File: config.mk
export PLATFORM = asap7
export DESIGN_NAME = z80fi_insn_check
export DESIGN_NICKNAME = d
export VERILOG_FILES = /design/src/rtl/z80fi_insn_check.sv
export SDC_FILE = /design/constraint.sdc
export NUM_CORES = 1
export LEC_CHECK = 0
export BUFFER_PORTS_ARGS = -buffer_cell BUFx2_ASAP7_75t_R
export CORE_ASPECT_RATIO = 0.75
export CORE_MARGIN = 1.2
export CORE_UTILIZATION = 30
export CORNER = TC
export CTS_BUF_LIST = BUFx16f_ASAP7_75t_R
export CTS_CLUSTER_DIAMETER = 5
export DETAILED_ROUTE_END_ITERATION = 8
export PLACE_DENSITY = 0.53
export SYNTH_ARGS = -nofsm -noshare
export SYNTH_HDL_FRONTEND = slang
export SYNTH_SLANG_ARGS = --single-unit
File: constraint.sdc
# times in ps, capacitances in fF
create_clock -name clk -period 290 [get_ports clk]
set_input_delay 58 -clock clk [delete_from_list [all_inputs] [get_ports clk]]
set_output_delay 58 -clock clk [all_outputs]
set_load 2 [all_outputs]
File: src/rtl/z80fi_insn_check.sv
// Retired-instruction checker: compares the core's z80fi packet against a spec
// module's prediction through a two-stage pipeline, with sticky first-failure capture.
module z80fi_insn_check #(
    parameter int COUNT_W      = 16,
    parameter bit STOP_ON_FAIL = 1'b1
) (
    input  logic               clk,
    input  logic               reset,
    input  logic               check_enable,
    input  logic               check_clear,
    input  logic               z80fi_valid,
    input  logic [31:0]        z80fi_insn,
    input  logic [2:0]         z80fi_insn_len,
    input  logic [15:0]        z80fi_reg_ip_in,
    input  logic [15:0]        z80fi_reg_ip_out,
    input  logic [7:0]         z80fi_reg_f_in,
    input  logic [7:0]         z80fi_reg_f_out,
    input  logic [7:0]         z80fi_reg_a_in,
    input  logic [7:0]         z80fi_reg_a_out,
    input  logic               spec_valid,
    input  logic [2:0]         spec_chk,
    input  logic [15:0]        spec_reg_ip_out,
    input  logic [7:0]         spec_reg_f_out,
    input  logic [7:0]         spec_reg_a_out,
    output logic               check_valid,
    output logic               check_fail,
    output logic [2:0]         mismatch,
    output logic               failed_sticky,
    output logic [31:0]        fail_insn,
    output logic [15:0]        fail_ip,
    output logic [2:0]         fail_mask,
    output logic [COUNT_W-1:0] check_count,
    output logic [COUNT_W-1:0] skip_count,
    output logic [1:0]         state
);

    typedef enum logic [1:0] {
        ST_IDLE   = 2'd0,
        ST_RUN    = 2'd1,
        ST_FAILED = 2'd2
    } state_t;

    state_t      r_state;
    logic        r_vld_p1;
    logic [31:0] r_insn_p1;
    logic [15:0] r_ip_p1;
    logic [2:0]  r_mis_p1;

    logic        w_flush;
    logic        w_s2_vld;
    logic        w_s2_fail;
    logic        w_stop;
    logic        w_accept;
    logic [2:0]  w_mis;
    logic        w_unused_len;

    function automatic logic [COUNT_W-1:0] sat_inc(input logic [COUNT_W-1:0] v);
        return (&v) ? v : v + {{(COUNT_W-1){1'b0}}, 1'b1};
    endfunction

    // Instruction length carries no checkable state at this stage.
    assign w_unused_len = ^z80fi_insn_len;

    // A register the spec does not write must come out unchanged.
    assign w_mis[0] = spec_chk[0] ? (z80fi_reg_ip_out != spec_reg_ip_out)
                                  : (z80fi_reg_ip_out != z80fi_reg_ip_in);
    assign w_mis[1] = spec_chk[1] ? (z80fi_reg_f_out != spec_reg_f_out)
                                  : (z80fi_reg_f_out != z80fi_reg_f_in);
    assign w_mis[2] = spec_chk[2] ? (z80fi_reg_a_out != spec_reg_a_out)
                                  : (z80fi_reg_a_out != z80fi_reg_a_in);

    assign w_flush   = (r_state == ST_RUN) && !check_enable;
    assign w_s2_vld  = r_vld_p1 && !w_flush;
    assign w_s2_fail = w_s2_vld && (|r_mis_p1);
    assign w_stop    = w_s2_fail && STOP_ON_FAIL && !check_clear;
    assign w_accept  = (r_state == ST_RUN) && check_enable && !check_clear
                       && z80fi_valid && !w_stop;

    assign state = r_state;

    // Stage 1: register packet fields and mismatch vector
    always_ff @(posedge clk) begin
        if (w_accept) begin
            r_insn_p1 <= z80fi_insn;
            r_ip_p1   <= z80fi_reg_ip_in;
            r_mis_p1  <= w_mis;
        end
    end

    // Stage 2: result outputs, counters, sticky capture and FSM
    always_ff @(posedge clk) begin
        if (reset) begin
            r_state       <= ST_IDLE;
            r_vld_p1      <= 1'b0;
            check_valid   <= 1'b0;
            check_fail    <= 1'b0;
            mismatch      <= 3'b000;
            failed_sticky <= 1'b0;
            fail_insn     <= 32'h0;
            fail_ip       <= 16'h0;
            fail_mask     <= 3'b000;
            check_count   <= '0;
            skip_count    <= '0;
        end else begin
            r_vld_p1    <= w_accept && spec_valid;
            check_valid <= w_s2_vld;
            check_fail  <= w_s2_fail;
            mismatch    <= w_s2_vld ? r_mis_p1 : 3'b000;

            if (w_s2_vld)
                check_count <= sat_inc(check_count);
            if (w_accept && !spec_valid)
                skip_count <= sat_inc(skip_count);

            if (check_clear) begin
                failed_sticky <= 1'b0;
                fail_insn     <= 32'h0;
                fail_ip       <= 16'h0;
                fail_mask     <= 3'b000;
            end else if (w_s2_fail && !failed_sticky) begin
                failed_sticky <= 1'b1;
                fail_insn     <= r_insn_p1;
                fail_ip       <= r_ip_p1;
                fail_mask     <= r_mis_p1;
            end

            if (check_clear) begin
                r_state <= ST_IDLE;
            end else begin
                case (r_state)
                    ST_IDLE:   if (check_enable) r_state <= ST_RUN;
                    ST_RUN: begin
                        if (!check_enable)
                            r_state <= ST_IDLE;
                        else if (w_stop)
                            r_state <= ST_FAILED;
                    end
                    ST_FAILED: r_state <= ST_FAILED;
                    default:   r_state <= ST_IDLE;
                endcase
            end
        end
    end

endmodule

File: asap7_excerpts/config.mk
# Some lines of asap7/config.mk
# A value set with ?= is a default, which the design's own settings replace.
export DONT_USE_CELLS          = *x1p*_ASAP7* *xp*_ASAP7*
export DONT_USE_CELLS          += SDF* ICG*
export PLACE_DENSITY ?= 0.60
export MIN_ROUTING_LAYER       ?= M2
export MIN_CLK_ROUTING_LAYER   ?= M4
export MAX_ROUTING_LAYER       ?= M7
File: asap7_excerpts/tech.lef
# Some lines of asap7/lef/asap7_tech_1x_201209.lef
LAYER M1
  TYPE ROUTING ;
  DIRECTION VERTICAL ;
  PITCH 0.036 ;
  WIDTH 0.018 ;
END M1
LAYER M2
  TYPE ROUTING ;
  DIRECTION HORIZONTAL ;
  WIDTH 0.018 ;
  PITCH 0.045 0.036 ;
END M2
LAYER M3
  TYPE ROUTING ;
  DIRECTION VERTICAL ;
  PITCH 0.036 ;
  WIDTH 0.018 ;
END M3
LAYER M4
  TYPE ROUTING ;
  DIRECTION HORIZONTAL ;
  PITCH 0.048 ;
  WIDTH 0.024 ;
END M4
LAYER M5
  TYPE ROUTING ;
  DIRECTION VERTICAL ;
  PITCH 0.048 ;
  WIDTH 0.024 ;
END M5
LAYER M6
  TYPE ROUTING ;
  DIRECTION HORIZONTAL ;
  PITCH 0.064 ;
  WIDTH 0.032 ;
END M6
LAYER M7
  TYPE ROUTING ;
  DIRECTION VERTICAL ;
  PITCH 0.064 ;
  WIDTH 0.032 ;
  TYPE ROUTING ;
  DIRECTION VERTICAL ;
END M7
# Some lines of asap7/lef/asap7sc7p5t_28_R_1x_220121a.lef
SITE asap7sc7p5t
  CLASS CORE ;
  SIZE 0.054 BY 0.270 ;
END asap7sc7p5t
File: asap7_excerpts/setRC.tcl
# Some lines of asap7/setRC.tcl
# Resistance in kohm and capacitance in fF, per um of wire. Final timing uses extracted values instead.
set_layer_rc -layer M2 -resistance 4.62311E-02 -capacitance 1.84542E-01
set_layer_rc -layer M3 -resistance 3.63251E-02 -capacitance 1.53955E-01
set_layer_rc -layer M4 -resistance 2.03083E-02 -capacitance 1.89434E-01
set_layer_rc -layer M5 -resistance 1.93005E-02 -capacitance 1.71593E-01
set_layer_rc -layer M6 -resistance 1.18619E-02 -capacitance 1.76146E-01
set_layer_rc -layer M7 -resistance 1.25311E-02 -capacitance 1.47030E-01
set_wire_rc -signal -resistance 3.23151E-02 -capacitance 1.73323E-01
set_wire_rc -clock -resistance 5.13971E-02 -capacitance 1.44549E-01
File: asap7_excerpts/cells.lib
/* An excerpt, not the whole library; the values are those that the flow read. Cells: for some kinds
   of gate, the type with the most instances after synthesis (run 1). It also covers part of the
   worst setup path after layout (run 1). Delay tables are given for some arcs of that path, cut to
   the rows and columns near its slews and loads. Where several tables fit an arc's edges, the
   slowest sets its delay; tables that set no delay on this path are left out. All files have the
   units and conditions of the first. Everything else is left out. */
/* asap7/lib/NLDM/asap7sc7p5t_AO_RVT_TT_nldm_211120.lib.gz */
library (asap7sc7p5t_AO_RVT_TT_nldm_211120) {
  delay_model : table_lookup;
  capacitive_load_unit (1,ff);
  leakage_power_unit : "1pW";
  time_unit : "1ps";
  voltage_unit : "1V";
  nom_temperature : 25;
  nom_voltage : 0.7;
  operating_conditions (PVT_0P7V_25C) {
    process : 1;
    temperature : 25;
    voltage : 0.7;
  }
  cell (AO21x1_ASAP7_75t_R) {
    area : 0.08748;
    leakage_power () {
      value : 121.333;
    }
    pin (Y) {
      direction : output;
      function : "(A1 * A2) + (B)";
    }
    pin (A1) {
      direction : input;
      capacitance : 0.556025;
    }
    pin (A2) {
      direction : input;
      capacitance : 0.57002;
    }
    pin (B) {
      direction : input;
      capacitance : 0.570737;
    }
  }
}
/* asap7/lib/NLDM/asap7sc7p5t_INVBUF_RVT_TT_nldm_220122.lib.gz */
library (asap7sc7p5t_INVBUF_RVT_TT_nldm_211120) {
  cell (INVx1_ASAP7_75t_R) {
    area : 0.04374;
    leakage_power () {
      value : 51.1588;
    }
    pin (Y) {
      direction : output;
      function : "!A";
    }
    pin (A) {
      direction : input;
      capacitance : 0.619928;
    }
  }
}
/* asap7/lib/NLDM/asap7sc7p5t_SEQ_RVT_TT_nldm_220123.lib */
library (asap7sc7p5t_SEQ_RVT_TT_nldm_220123) {
  lu_table_template (delay_template_7x7) {
    variable_1 : input_net_transition;
    variable_2 : total_output_net_capacitance;
  }
  cell (DFFHQNx1_ASAP7_75t_R) {
    area : 0.2916;
    leakage_power () {
      value : 229.737;
    }
    pin (QN) {
      direction : output;
      function : "IQN";
      timing () {
        related_pin : "CLK";
        timing_sense : non_unate;
        timing_type : rising_edge;
        cell_fall (delay_template_7x7) {
          index_1 ("10, 20, 40");
          index_2 ("1.44, 2.88, 5.76");
          values ( \
            "52.3665, 60.6831, 73.1098", \
            "55.6394, 63.9543, 76.3841", \
            "61.2689, 69.5821, 82.014" \
          );
        }
      }
    }
    pin (CLK) {
      direction : input;
      capacitance : 0.474736;
    }
    pin (D) {
      direction : input;
      capacitance : 0.558822;
    }
    ff (IQN,IQNN) {
      clocked_on : "CLK";
      next_state : "!D";
    }
  }
}
/* asap7/lib/NLDM/asap7sc7p5t_SIMPLE_RVT_TT_nldm_211120.lib.gz */
library (asap7sc7p5t_SIMPLE_RVT_TT_nldm_211120) {
  lu_table_template (delay_template_7x7_x1) {
    variable_1 : input_net_transition;
    variable_2 : total_output_net_capacitance;
  }
  cell (AND2x2_ASAP7_75t_R) {
    area : 0.08748;
    pin (Y) {
      direction : output;
      function : "(A * B)";
      timing () {
        related_pin : "B";
        timing_sense : positive_unate;
        timing_type : combinational;
        cell_fall (delay_template_7x7_x1) {
          index_1 ("5, 10, 20, 40");
          index_2 ("1.44, 2.88");
          values ( \
            "19.0076, 22.1021", \
            "20.6979, 23.8095", \
            "24.3725, 27.4639", \
            "30.8326, 34.0313" \
          );
        }
      }
    }
    pin (A) {
      direction : input;
      capacitance : 0.483326;
    }
    pin (B) {
      direction : input;
      capacitance : 0.526322;
    }
  }
  cell (OR4x1_ASAP7_75t_R) {
    area : 0.10206;
    pin (Y) {
      direction : output;
      function : "(A) + (B) + (C) + (D)";
      timing () {
        related_pin : "D";
        timing_sense : positive_unate;
        timing_type : combinational;
        cell_fall (delay_template_7x7_x1) {
          index_1 ("10, 20, 40, 80");
          index_2 ("1.44, 2.88");
          values ( \
            "41.7428, 48.3407", \
            "43.6281, 50.2253", \
            "47.0284, 53.5922", \
            "52.0525, 58.8766" \
          );
        }
      }
    }
    pin (A) {
      direction : input;
      capacitance : 0.596175;
    }
    pin (B) {
      direction : input;
      capacitance : 0.551855;
    }
    pin (C) {
      direction : input;
      capacitance : 0.547777;
    }
    pin (D) {
      direction : input;
      capacitance : 0.567232;
    }
  }
  cell (XNOR2x1_ASAP7_75t_R) {
    area : 0.17496;
    pin (Y) {
      direction : output;
      function : "(A * B) + (!A * !B)";
      timing () {
        related_pin : "B";
        timing_sense : positive_unate;
        timing_type : combinational;
        when : "A";
        cell_fall (delay_template_7x7_x1) {
          index_1 ("10, 20, 40");
          index_2 ("0.72, 1.44");
          values ( \
            "19.1761, 21.5968", \
            "22.696, 25.1206", \
            "28.4958, 30.9651" \
          );
        }
      }
    }
    pin (A) {
      direction : input;
      capacitance : 1.51956;
    }
    pin (B) {
      direction : input;
      capacitance : 1.51635;
    }
  }
}
## Use of the excerpt's cells after synthesis (run 1)

Instances and area:

| cell type | count | total area (um^2) |
|---|---|---|
| INVx1 | 149 | 6.517 |
| DFFHQNx1 | 143 | 41.699 |
| AO21x1 | 83 | 7.261 |
| AND2x2 | 44 | 3.849 |
| OR4x1 | 17 | 1.735 |
| XNOR2x1 | 3 | 0.525 |
| other types (23) | 333 | 34.146 |
| all cells | 772 | 95.732 |

## Worst setup path after layout (run 1), arc by arc

Loads are pin plus wire capacitance. Wire resistance can move a delay away from a plain table lookup.

| start of the path | value |
|---|---|
| path type | register to register |
| clock arrival at the launching flip-flop | 59.8 ps |

Arcs:

| cell type | arc | edges | input wire delay (ps) | input transition (ps) | load capacitance (fF) | cell delay (ps) | output arrival (ps) |
|---|---|---|---|---|---|---|---|
| DFFHQNx1 | CLK->QN | rise->fall | 0.0 | 11.7 | 1.63 | 54.0 | 113.7 |
| OR4x1 | D->Y | fall->fall | 0.2 | 26.6 | 1.86 | 46.6 | 160.6 |
| OR5x1 | B->Y | fall->fall | 0.2 | 22.6 | 4.37 | 61.6 | 222.4 |
| OR3x1 | B->Y | fall->fall | 0.6 | 43.7 | 0.75 | 36.2 | 259.2 |
| OR4x1 | C->Y | fall->fall | 0.1 | 12.6 | 2.97 | 48.4 | 307.6 |
| XNOR2x1 | B->Y | fall->fall | 0.4 | 30.3 | 0.62 | 25.3 | 333.3 |
| AND2x2 | B->Y | fall->fall | 0.1 | 12.9 | 0.62 | 20.0 | 353.4 |

| end of the path | value |
|---|---|
| data arrival time | 353.4 ps |
| required time | 343.9 ps |
| slack | -9.5 ps |

==> out/results.ini, run 1 <==
[pwr]
power_mw = 1.59
p_leak_nw = 129
power_density_nw_per_um2 = 12600
ir_drop_mv = 4.84

[die]
die_y_um = 17.9
start_util_pct = 30.8
die-area_um2 = 411
row_count = 56
die_width_um = 23.0
fp.coreArea_um2 = 311
io_pins = 231

[timing]
rsz0062_at_grt = yes
finClkSkew_ps = 6.73
fin_crit_ps = 300
finalSetupViolCount = 9
worst-slew-pin-transition_ps = 103
drv_slew = 0
period_share_pct = 103
relSlewSlack_pct = 67.7
hold_violations = 0
max_freq_mhz = 3340
postLayoutSetupSlackWorst_ps = -9.53

[logic_synthesis]
async_flop_share_pct = 0
synth.most_common_cell = INVx1
ys_seq_area_share_pct = 43.6
synth_ff_type = DFFHQNx1
synth_area_per_cell_um2 = 0.124
ys_top_cells_by_count = INVx1 (149), DFFHQNx1 (143), AO21x1 (83), AND3x1 (69), NAND2x1 (67)
synth_compound_area_share_pct = 16.5
synth_top_area_share_pct = 43.6
synth_fa_ha_area_share_pct = 0
yosysWarnings = 1
synth_area_leaders = DFFHQNx1 (44%), AO21x1 (7.6%), INVx1 (6.8%), OA211x2 (6.3%), AND3x1 (6.3%)
post_synth_xor_area_fraction_pct = 7.08
synthCells = 772
synth_area_um2 = 95.7
synthSimpleGateAreaFrac_pct = 22.8
yosys.area.top_type = DFFHQNx1
ys_types = 29
ys_ff_latch = 143
synth_comb_area_leader = simple AND/OR/NAND/NOR gates
synthesis.nets = 912

[setup_path]
critPathKind = reg2reg
critPathRequiredTime_ps = 344
r2r_setup_slack_ps = -10
arrival_ps = 353
rr_endpoint = skip_count[14]
path_max_fanout = 6
end_kind = register
start_kind = register
reg2reg_depth = 6
rr_startpoint = skip_count[0]

[cells_and_area]
area_growth_pct = 31.2
nets = 1178
post-route-util_pct = 40.4
antennaDiodeCount = 0
drive_gt1_share_pct = 45.0
fin_area_um2 = 126

[global_route]
grtUsagem3_pct = 11.9
grt_pass1_wl_mm = 3.69
grt_pass1_vias = 7084
grt_use_m2_pct = 15.9
use_m4_pct = 4.71
grt-busiest-layer = M2
grt-ovfl-total = 0
grt_start_max_net_pins = 55
grt_use_total_pct = 7.03

[drt]
avgRoutedWirePerCell_um = 2.05
vias_per_cell = 6.29
drcViolationCount = 0
num_vias = 7314
drt-total-wl_mm = 2.39
postRouteAntennaNets = 0
dr.pass1.iters = 2
drt_iter0_drc = 87

[cts]
clk_path_buf_depth = 2
clkLatencyLatePin_ps = 61
cts-root-buf = BUFx16f
numCtsBuffers = 17
ctsHtreeMaxLevel = 4
clock_sinks = 143
clk_pin_slew_ps = 12
cts_tree = built
cts_hold_buf = 0

[job]
cap_viol_max_count = 0

[placement]
numPortBuffers = 227
dp_hpwl_mm = 1.81
place_area_um2 = 118
gp_congestion = 0.555

[outcome]
status = finished, violations left
violations = negative setup slack

[worst_hold_path]
whs_path_depth = 2
min_to = check_count[15]
min-delay-start = reset
worstHoldPathType = in2reg

## layout make-up
type	instances	area [um^2]
Clock inverter	12	0.919
Fill cell	1599	185
Inverter	150	6.58
Tap cell	112	3.27
Timing Repair Buffer	289	22.3
Multi-Input combinational cell	437	44.4
Clock buffer	20	6.42
Sequential cell	143	41.7
## worst max path at each step
stage	end	depth (start not counted)	start	slack [ps]
4_1_cts	skip_count[11]	6	skip_count[3]	-9
3_3_place_gp	skip_count[12]	6	skip_count[3]	-13
6_report	skip_count[14]	6	skip_count[0]	-10
2_1_floorplan	skip_count[12]	6	skip_count[0]	-18
3_5_place_dp	skip_count[12]	6	skip_count[3]	-14
5_1_grt	skip_count[14]	7	skip_count[0]	-16
## repair_timing
item / 4_1_cts / 5_1_grt
resized for setup: 0 / 2
pin swaps: 3 / 14
gates cloned: 0 / 0
setup endpoints to repair: 7 / 13
setup buffers: 1 / 2
## power by group
| part | total [mW] | internal (mW) | switching [mW] |
|---|---|---|---|
| clock network | 0.765 | 0.486 | 0.279 |
| registers | 0.664 | 0.653 | 0.0105 |
| logic | 0.160 | 0.0929 | 0.0669 |
| total | 1.59 | 1.23 | 0.356 |
## layout by cell type (no fill, tap or decap), types with 2 or more instances in the layout
cell type and instances:
OA21x2 4, BUFx2 227, BUFx3 57, OA211x2 52, NAND2x1 66, BUFx16f 20
AND4x1 5, INVx2 5, AO21x1 83, XNOR2x1 3, OR4x1 17, AND2x2 44
INVx3 5, XNOR2x2 23, NOR2x1 6, AND3x1 69, OR2x2 7, XOR2x2 16
OR3x1 13, OR5x1 7, BUFx6f 3, DFFHQNx1 143, NOR3x1 2, INVx1 149
AOI21x1 7, INVx5 2, OAI21x1 6
## logic make-up after synthesis
logic type / count (synthesis)
and+or+nand+nor: 240
DFF: 143
buffers and inverters: 192
xor gates and xnor gates: 42
AOI/OAI and AO/OA: 155
## state kept, by name, summed over array words and instances (netlist names), 16 cells and up
name / count
skip_count: 16
r_insn_p1: 32
r_ip_p1: 16
fail_ip: 16
fail_insn: 32
check_count: 16
## critical path: stages (launching register included)
cell and delay, ps:
DFFHQNx1 54, OR4x1 47, OR5x1 62, OR3x1 36, OR4x1 48, XNOR2x1 25
AND2x2 20
## metrics by stage
| stage | setup TNS, ps | instances | setup slack [ps] | hold slack (ps) |
|---|---|---|---|---|
| after floorplan | -125 | 772 | -18.4 | 52.7 |
| after global placement | -39.0 | 1128 | -13.1 | 56.8 |
| after detailed placement | -59.7 | 1128 | -14.0 | 57.6 |
| after CTS | -24.4 | 1161 | -9.26 | 13.6 |
| after global routing | -103 | 1163 | -16.0 | 14.0 |
| final | -35.9 | 1163 | -9.53 | 17.2 |
## per-layer routing
| layer | wire length (um) | vias up |
|---|---|---|
| M7 | 0 | - |
| M6 | 0 | 0 |
| M5 | 99 | 0 |
| M4 | 302 | 121 |
| M3 | 977 | 401 |
| M2 | 1010 | 3766 |
| M1 | - | 3026 |
Note: power is estimated with default switching activity, not from simulation.
==> run 2: changes to the inputs <==
PLACE_DENSITY = 0.64   (was 0.53)
==> out/results.ini, run 2 (same netlist as run 1, synthesis figures left out) <==
[timing]
hold_violations = 0  ; unchanged
hold_ws_ps = 15.2  ; -2.03 ps
relSlewSlack_pct = 69.8  ; +2.0 points
max_freq_mhz = 3400  ; +1.7%
fin_crit_ps = 294  ; -5.12 ps
period_share_pct = 102  ; -1.8 points
drv_slew = 0  ; unchanged
postLayoutSetupSlackWorst_ps = -4.41  ; +5.12 ps
worst-slew-pin-transition_ps = 96.8  ; -6.44 ps
finClkSkew_ps = 6.10  ; -0.627 ps
rsz0062_at_grt = yes
finalSetupViolCount = 6  ; -3

[setup_path]
start_kind = register
rr_endpoint = skip_count[12]
path_max_fanout = 6  ; unchanged
critPathKind = reg2reg
reg2reg_depth = 6  ; unchanged
arrival_ps = 340  ; -13 ps
r2r_setup_slack_ps = -4  ; +5 ps
critPathRequiredTime_ps = 336  ; -8 ps
end_kind = register
rr_startpoint = skip_count[1]

[cells_and_area]
regArea_um2 = 41.7  ; unchanged
nets = 1185  ; +0.59%
antennaDiodeCount = 0  ; unchanged
final_common_cell = BUFx2
fillers = 1550  ; -3.1%
drive_gt1_share_pct = 45.3  ; +0.27 points
final_cell_mix = BUFx2 (227), INVx1 (150), DFFHQNx1 (143)
multiInputGateArea_um2 = 44.4  ; unchanged
largest_registers = fail_insn: 32 flops, r_insn_p1: 32 flops
area_growth_pct = 31.3
fin_cells = 1170  ; +0.60%

[cts]
cts_hold_buf = 0  ; unchanged
post_cts_resized = 0  ; unchanged
clkLatencyLatePin_ps = 60  ; about the same
clock_sinks = 143  ; unchanged
clk_pin_slew_ps = 12  ; about the same
cts-root-buf = BUFx16f
numCtsBuffers = 17  ; unchanged
clk_path_buf_depth = 2  ; unchanged
cts_tree = built
ctsHtreeMaxLevel = 4  ; unchanged

[pwr]
p_sw_share_pct = 22.7  ; +0.21 points
p_comb_share_pct = 10.5  ; +0.4 points
power_density_nw_per_um2 = 12200  ; -3.7%
ir_drop_mv = 6.26  ; +29%
p_int_mw = 1.18  ; -3.9%
clock_power_share_pct = 46.1  ; -2.0 points
p_leak_nw = 130  ; +0.61%
p_seq_share_pct = 43.4  ; +1.6 points
power.switching_mw = 0.347  ; -2.7%

[die]
start_util_pct = 30.8  ; unchanged
io_pins = 231  ; unchanged
die_y_um = 17.9  ; unchanged
die-area_um2 = 411  ; unchanged
fp.coreArea_um2 = 311  ; unchanged
row_count = 56  ; unchanged
die_width_um = 23.0  ; unchanged

[worst_hold_path]
whs_path_depth = 2  ; unchanged
min_to = check_count[15]
worstHoldPathType = in2reg
min-delay-start = reset

[job]
cap_viol_max_count = 0  ; unchanged

[drt]
num_vias = 7436  ; +1.7%
dr.pass1.iters = 4  ; +2
drt_iter0_drc = 84  ; -3.4%
vias_per_cell = 6.36  ; +1.1%
avgRoutedWirePerCell_um = 2.01  ; -2.2%
postRouteAntennaNets = 0  ; unchanged
drt-total-wl_mm = 2.35  ; -1.6%
drcViolationCount = 0  ; unchanged

[global_route]
grt-ovfl-total = 0  ; unchanged
grt_start_max_net_pins = 55  ; unchanged
grt_pass1_wl_mm = 3.59  ; -2.7%
grt_pass1_vias = 7050  ; -0.48%
grt_use_total_pct = 6.83  ; -0.20 points

[outcome]
violations = negative setup slack
status = finished, violations left

[placement]
dp_hpwl_mm = 1.82  ; +0.14%
gp_congestion = 0.552  ; -0.59%
numPortBuffers = 227  ; unchanged
dp.cells = 1134  ; +0.53%

## run 2: cell types whose count changed in the layout (fill, tap and decap cells not counted), sizes merged
| cell | change |
|---|---|
| BUF | +5 |
| INV | +2 |
## run 2: how the worst max path moves through the flow
| stage | startpoint | endpoint |
|---|---|---|
| floorplan | skip_count[0] | skip_count[12] |
| global placement | skip_count[3] | skip_count[12] |
| detailed placement | skip_count[3] | skip_count[12] |
| CTS | skip_count[3] | skip_count[11] |
| global route | skip_count[1] | skip_count[12] |
| finish | skip_count[1] | skip_count[12] |
## run 2: power by group through the flow
| stage | Sequential [mW] | Clock, mW | Combinational, mW |
|---|---|---|---|
| 2_1_floorplan | 0.678 | 0 | 0.112 |
| 4_1_cts | 0.665 | 0.716 | 0.162 |
| 6_report | 0.664 | 0.706 | 0.161 |
| 5_1_grt | 0.665 | 0.736 | 0.170 |
| 3_3_place_gp | 0.679 | 0 | 0.160 |
| 3_5_place_dp | 0.680 | 0 | 0.162 |
## run 2: routing by layer
metal,global-route usage [%],vias up,wire length [um]
M1,-,3039,-
M2,15.8,3856,1010
M3,11.7,426,951
M4,4.33,115,310
M5,1.91,0,78
M6,0,0,0
M7,0,-,0
## run 2: layout make-up
cell class / instances / area share, %
Sequential cell: 143 / 33.2
Timing Repair Buffer: 296 / 18.3
Inverter: 150 / 5.23
Clock buffer: 18 / 4.59
Multi-Input combinational cell: 437 / 35.3
Tap cell: 112 / 2.60
Clock inverter: 14 / 0.742
## run 2: metrics by stage
step | setup WS (ps) | TNS, ps | instance area [um^2] | total power [mW] | utilization, %
final | -4.41 | -12.4 | 126 | 1.53 | 40.4
after CTS | -8.40 | -33.4 | 126 | 1.54 | 40.4
after global placement | -10.9 | -27.9 | 119 | 0.839 | 38.1
after global routing | -13.1 | -98.4 | 126 | 1.57 | 40.4
after detailed placement | -13.0 | -47.8 | 119 | 0.841 | 38.1
after floorplan | -18.4 | -125 | 96.0 | 0.790 | -
## run 2: critical path, cell delays in order, from the launching register on
cell,delay [ps]
DFFHQNx1,52
OR4x1,47
OR5x1,58
OR5x1,46
OR3x1,36
OA21x2,30
NOR2x2,10
## run 2: what timing repair did
item | 4_1_cts | 5_1_grt
endpoints found under the setup margin | 7 | 18
setup buffers | 2 | 2
pin swaps | 8 | 13
==> run 3: changes to the inputs <==
SKIP_CTS_REPAIR_TIMING = 1   (was not set)
SKIP_LAST_GASP = 1   (was not set)
==> out/results.ini, run 3 (same netlist as run 1, synthesis figures left out) <==
[drt]
num_vias = 7433  ; -0.040%
drcViolationCount = 0  ; unchanged
avgRoutedWirePerCell_um = 2.00  ; -0.17%
drt_iter0_drc = 102  ; +21%
vias_per_cell = 6.35  ; -0.13%
dr.pass1.iters = 4  ; unchanged
drt-total-wl_mm = 2.35  ; about the same
postRouteAntennaNets = 0  ; unchanged

[die]
row_count = 56  ; unchanged
io_pins = 231  ; unchanged
fp.coreArea_um2 = 311  ; unchanged
start_util_pct = 30.8  ; unchanged
die_width_um = 23.0  ; unchanged
die_y_um = 17.9  ; unchanged
die-area_um2 = 411  ; unchanged

[outcome]
status = finished, violations left
violations = negative setup slack

[placement]
place_area_um2 = 119  ; unchanged
dp_hpwl_mm = 1.82  ; unchanged
gp_congestion = 0.552  ; unchanged
numPortBuffers = 227  ; unchanged
post-place-ws_ps = -13.0  ; unchanged

[setup_path]
end_kind = register
arrival_ps = 343  ; +3 ps
critPathKind = reg2reg
start_kind = register
r2r_setup_slack_ps = -8  ; -4 ps
critPathRequiredTime_ps = 335  ; about the same
path_max_fanout = 6  ; unchanged

[timing]
postLayoutSetupSlackWorst_ps = -8.09  ; -3.68 ps
hold_violations = 0  ; unchanged
relSlewSlack_pct = 68.8  ; -1.0 points
period_share_pct = 103  ; +1.3 points
worst-slew-pin-transition_ps = 100  ; +3.19 ps
rsz0062_at_grt = yes
fin_crit_ps = 298  ; +3.68 ps
max_freq_mhz = 3350  ; -1.2%
finClkSkew_ps = 6.39  ; +0.286 ps
drv_slew = 0  ; unchanged
hold_ws_ps = 15.0  ; -0.134 ps
finalSetupViolCount = 8  ; +2

[cells_and_area]
area_growth_pct = 31.4  ; about the same
fin_area_um2 = 126  ; about the same
nets = 1186  ; +0.084%
final_cell_mix = BUFx2 (227), INVx1 (150), DFFHQNx1 (143)
drive_gt1_share_pct = 45.3  ; +0.052 points
final_common_cell = BUFx2
antennaDiodeCount = 0  ; unchanged
fillers = 1550  ; unchanged
largest_registers = fail_insn: 32 flops, r_insn_p1: 32 flops

[global_route]
grt-busiest-layer = M2
grt_use_m2_pct = 15.9  ; +0.060 points
grt_start_max_net_pins = 55  ; unchanged
grt_pass1_vias = 7029  ; -0.30%
use_m4_pct = 4.33  ; unchanged
grtUsagem3_pct = 11.7  ; -0.036 points
grt-ovfl-total = 0  ; unchanged
grt_use_total_pct = 6.83  ; about the same
grt_pass1_wl_mm = 3.59  ; unchanged

[worst_hold_path]
worstHoldPathType = in2reg

[cts]
ctsHtreeMaxLevel = 4  ; unchanged
clock_sinks = 143  ; unchanged
clkLatencyLatePin_ps = 61  ; about the same
cts_tree = built
cts-root-buf = BUFx16f
clk_pin_slew_ps = 13  ; about the same
clk_path_buf_depth = 2  ; unchanged
numCtsBuffers = 17  ; unchanged

[pwr]
p_leak_nw = 130  ; +0.15%
power_mw = 1.53  ; about the same
power_density_nw_per_um2 = 12200  ; about the same
ir_drop_mv = 6.25  ; -0.13%

[job]
cap_viol_max_count = 0  ; unchanged

run 3: cell types whose count changed in the layout (fill, tap and decap cells not counted):
cell / before / now
BUFx3: 61 / 62
run 3: critical path, stage by stage (launching register included):
cell and delay [ps]:
DFFHQNx1 52, OR4x1 43, OR5x1 62, OR5x1 51, OR3x1 35, OA21x2 30
NOR2x2 10
run 3: metal layers:
layer | routed length (um) | up-vias
M6 | 0 | 0
M1 | - | 3041
M3 | 952 | 442
M2 | 999 | 3834
M5 | 78 | 0
M7 | 0 | -
M4 | 316 | 116
run 3: cell type report:
| class | instances | area (um^2) | area share [%] |
|---|---|---|---|
| Sequential cell | 143 | 41.7 | 33.1 |
| Clock buffer | 18 | 5.77 | 4.59 |
| Tap cell | 112 | 3.27 | 2.60 |
| Inverter | 150 | 6.58 | 5.23 |
| Multi-Input combinational cell | 437 | 44.4 | 35.3 |
| Timing Repair Buffer | 297 | 23.1 | 18.4 |
| Clock inverter | 14 | 0.933 | 0.742 |
run 3: per-stage QoR:
step	std cells	utilization [%]	TNS (ps)
2_1_floorplan	772	-	-125
3_3_place_gp	1134	38.1	-27.9
3_5_place_dp	1134	38.1	-47.8
4_1_cts	1166	40.3	-32.8
5_1_grt	1171	40.4	-129
6_report	1171	40.4	-38.8
run 3: final timing paths:
check / from / to / cells after the start
setup / recovery: skip_count[1] / skip_count[12] / 6
setup reg to reg: skip_count[1] / skip_count[12] / 6
hold reg to reg: check_count[15] / check_count[15] / 1
hold / removal: reset / check_count[15] / 2
run 3: power by group:
group	switching, mW	internal (mW)
clock network	0.269	0.437
logic	0.0679	0.0934
registers	0.0106	0.654
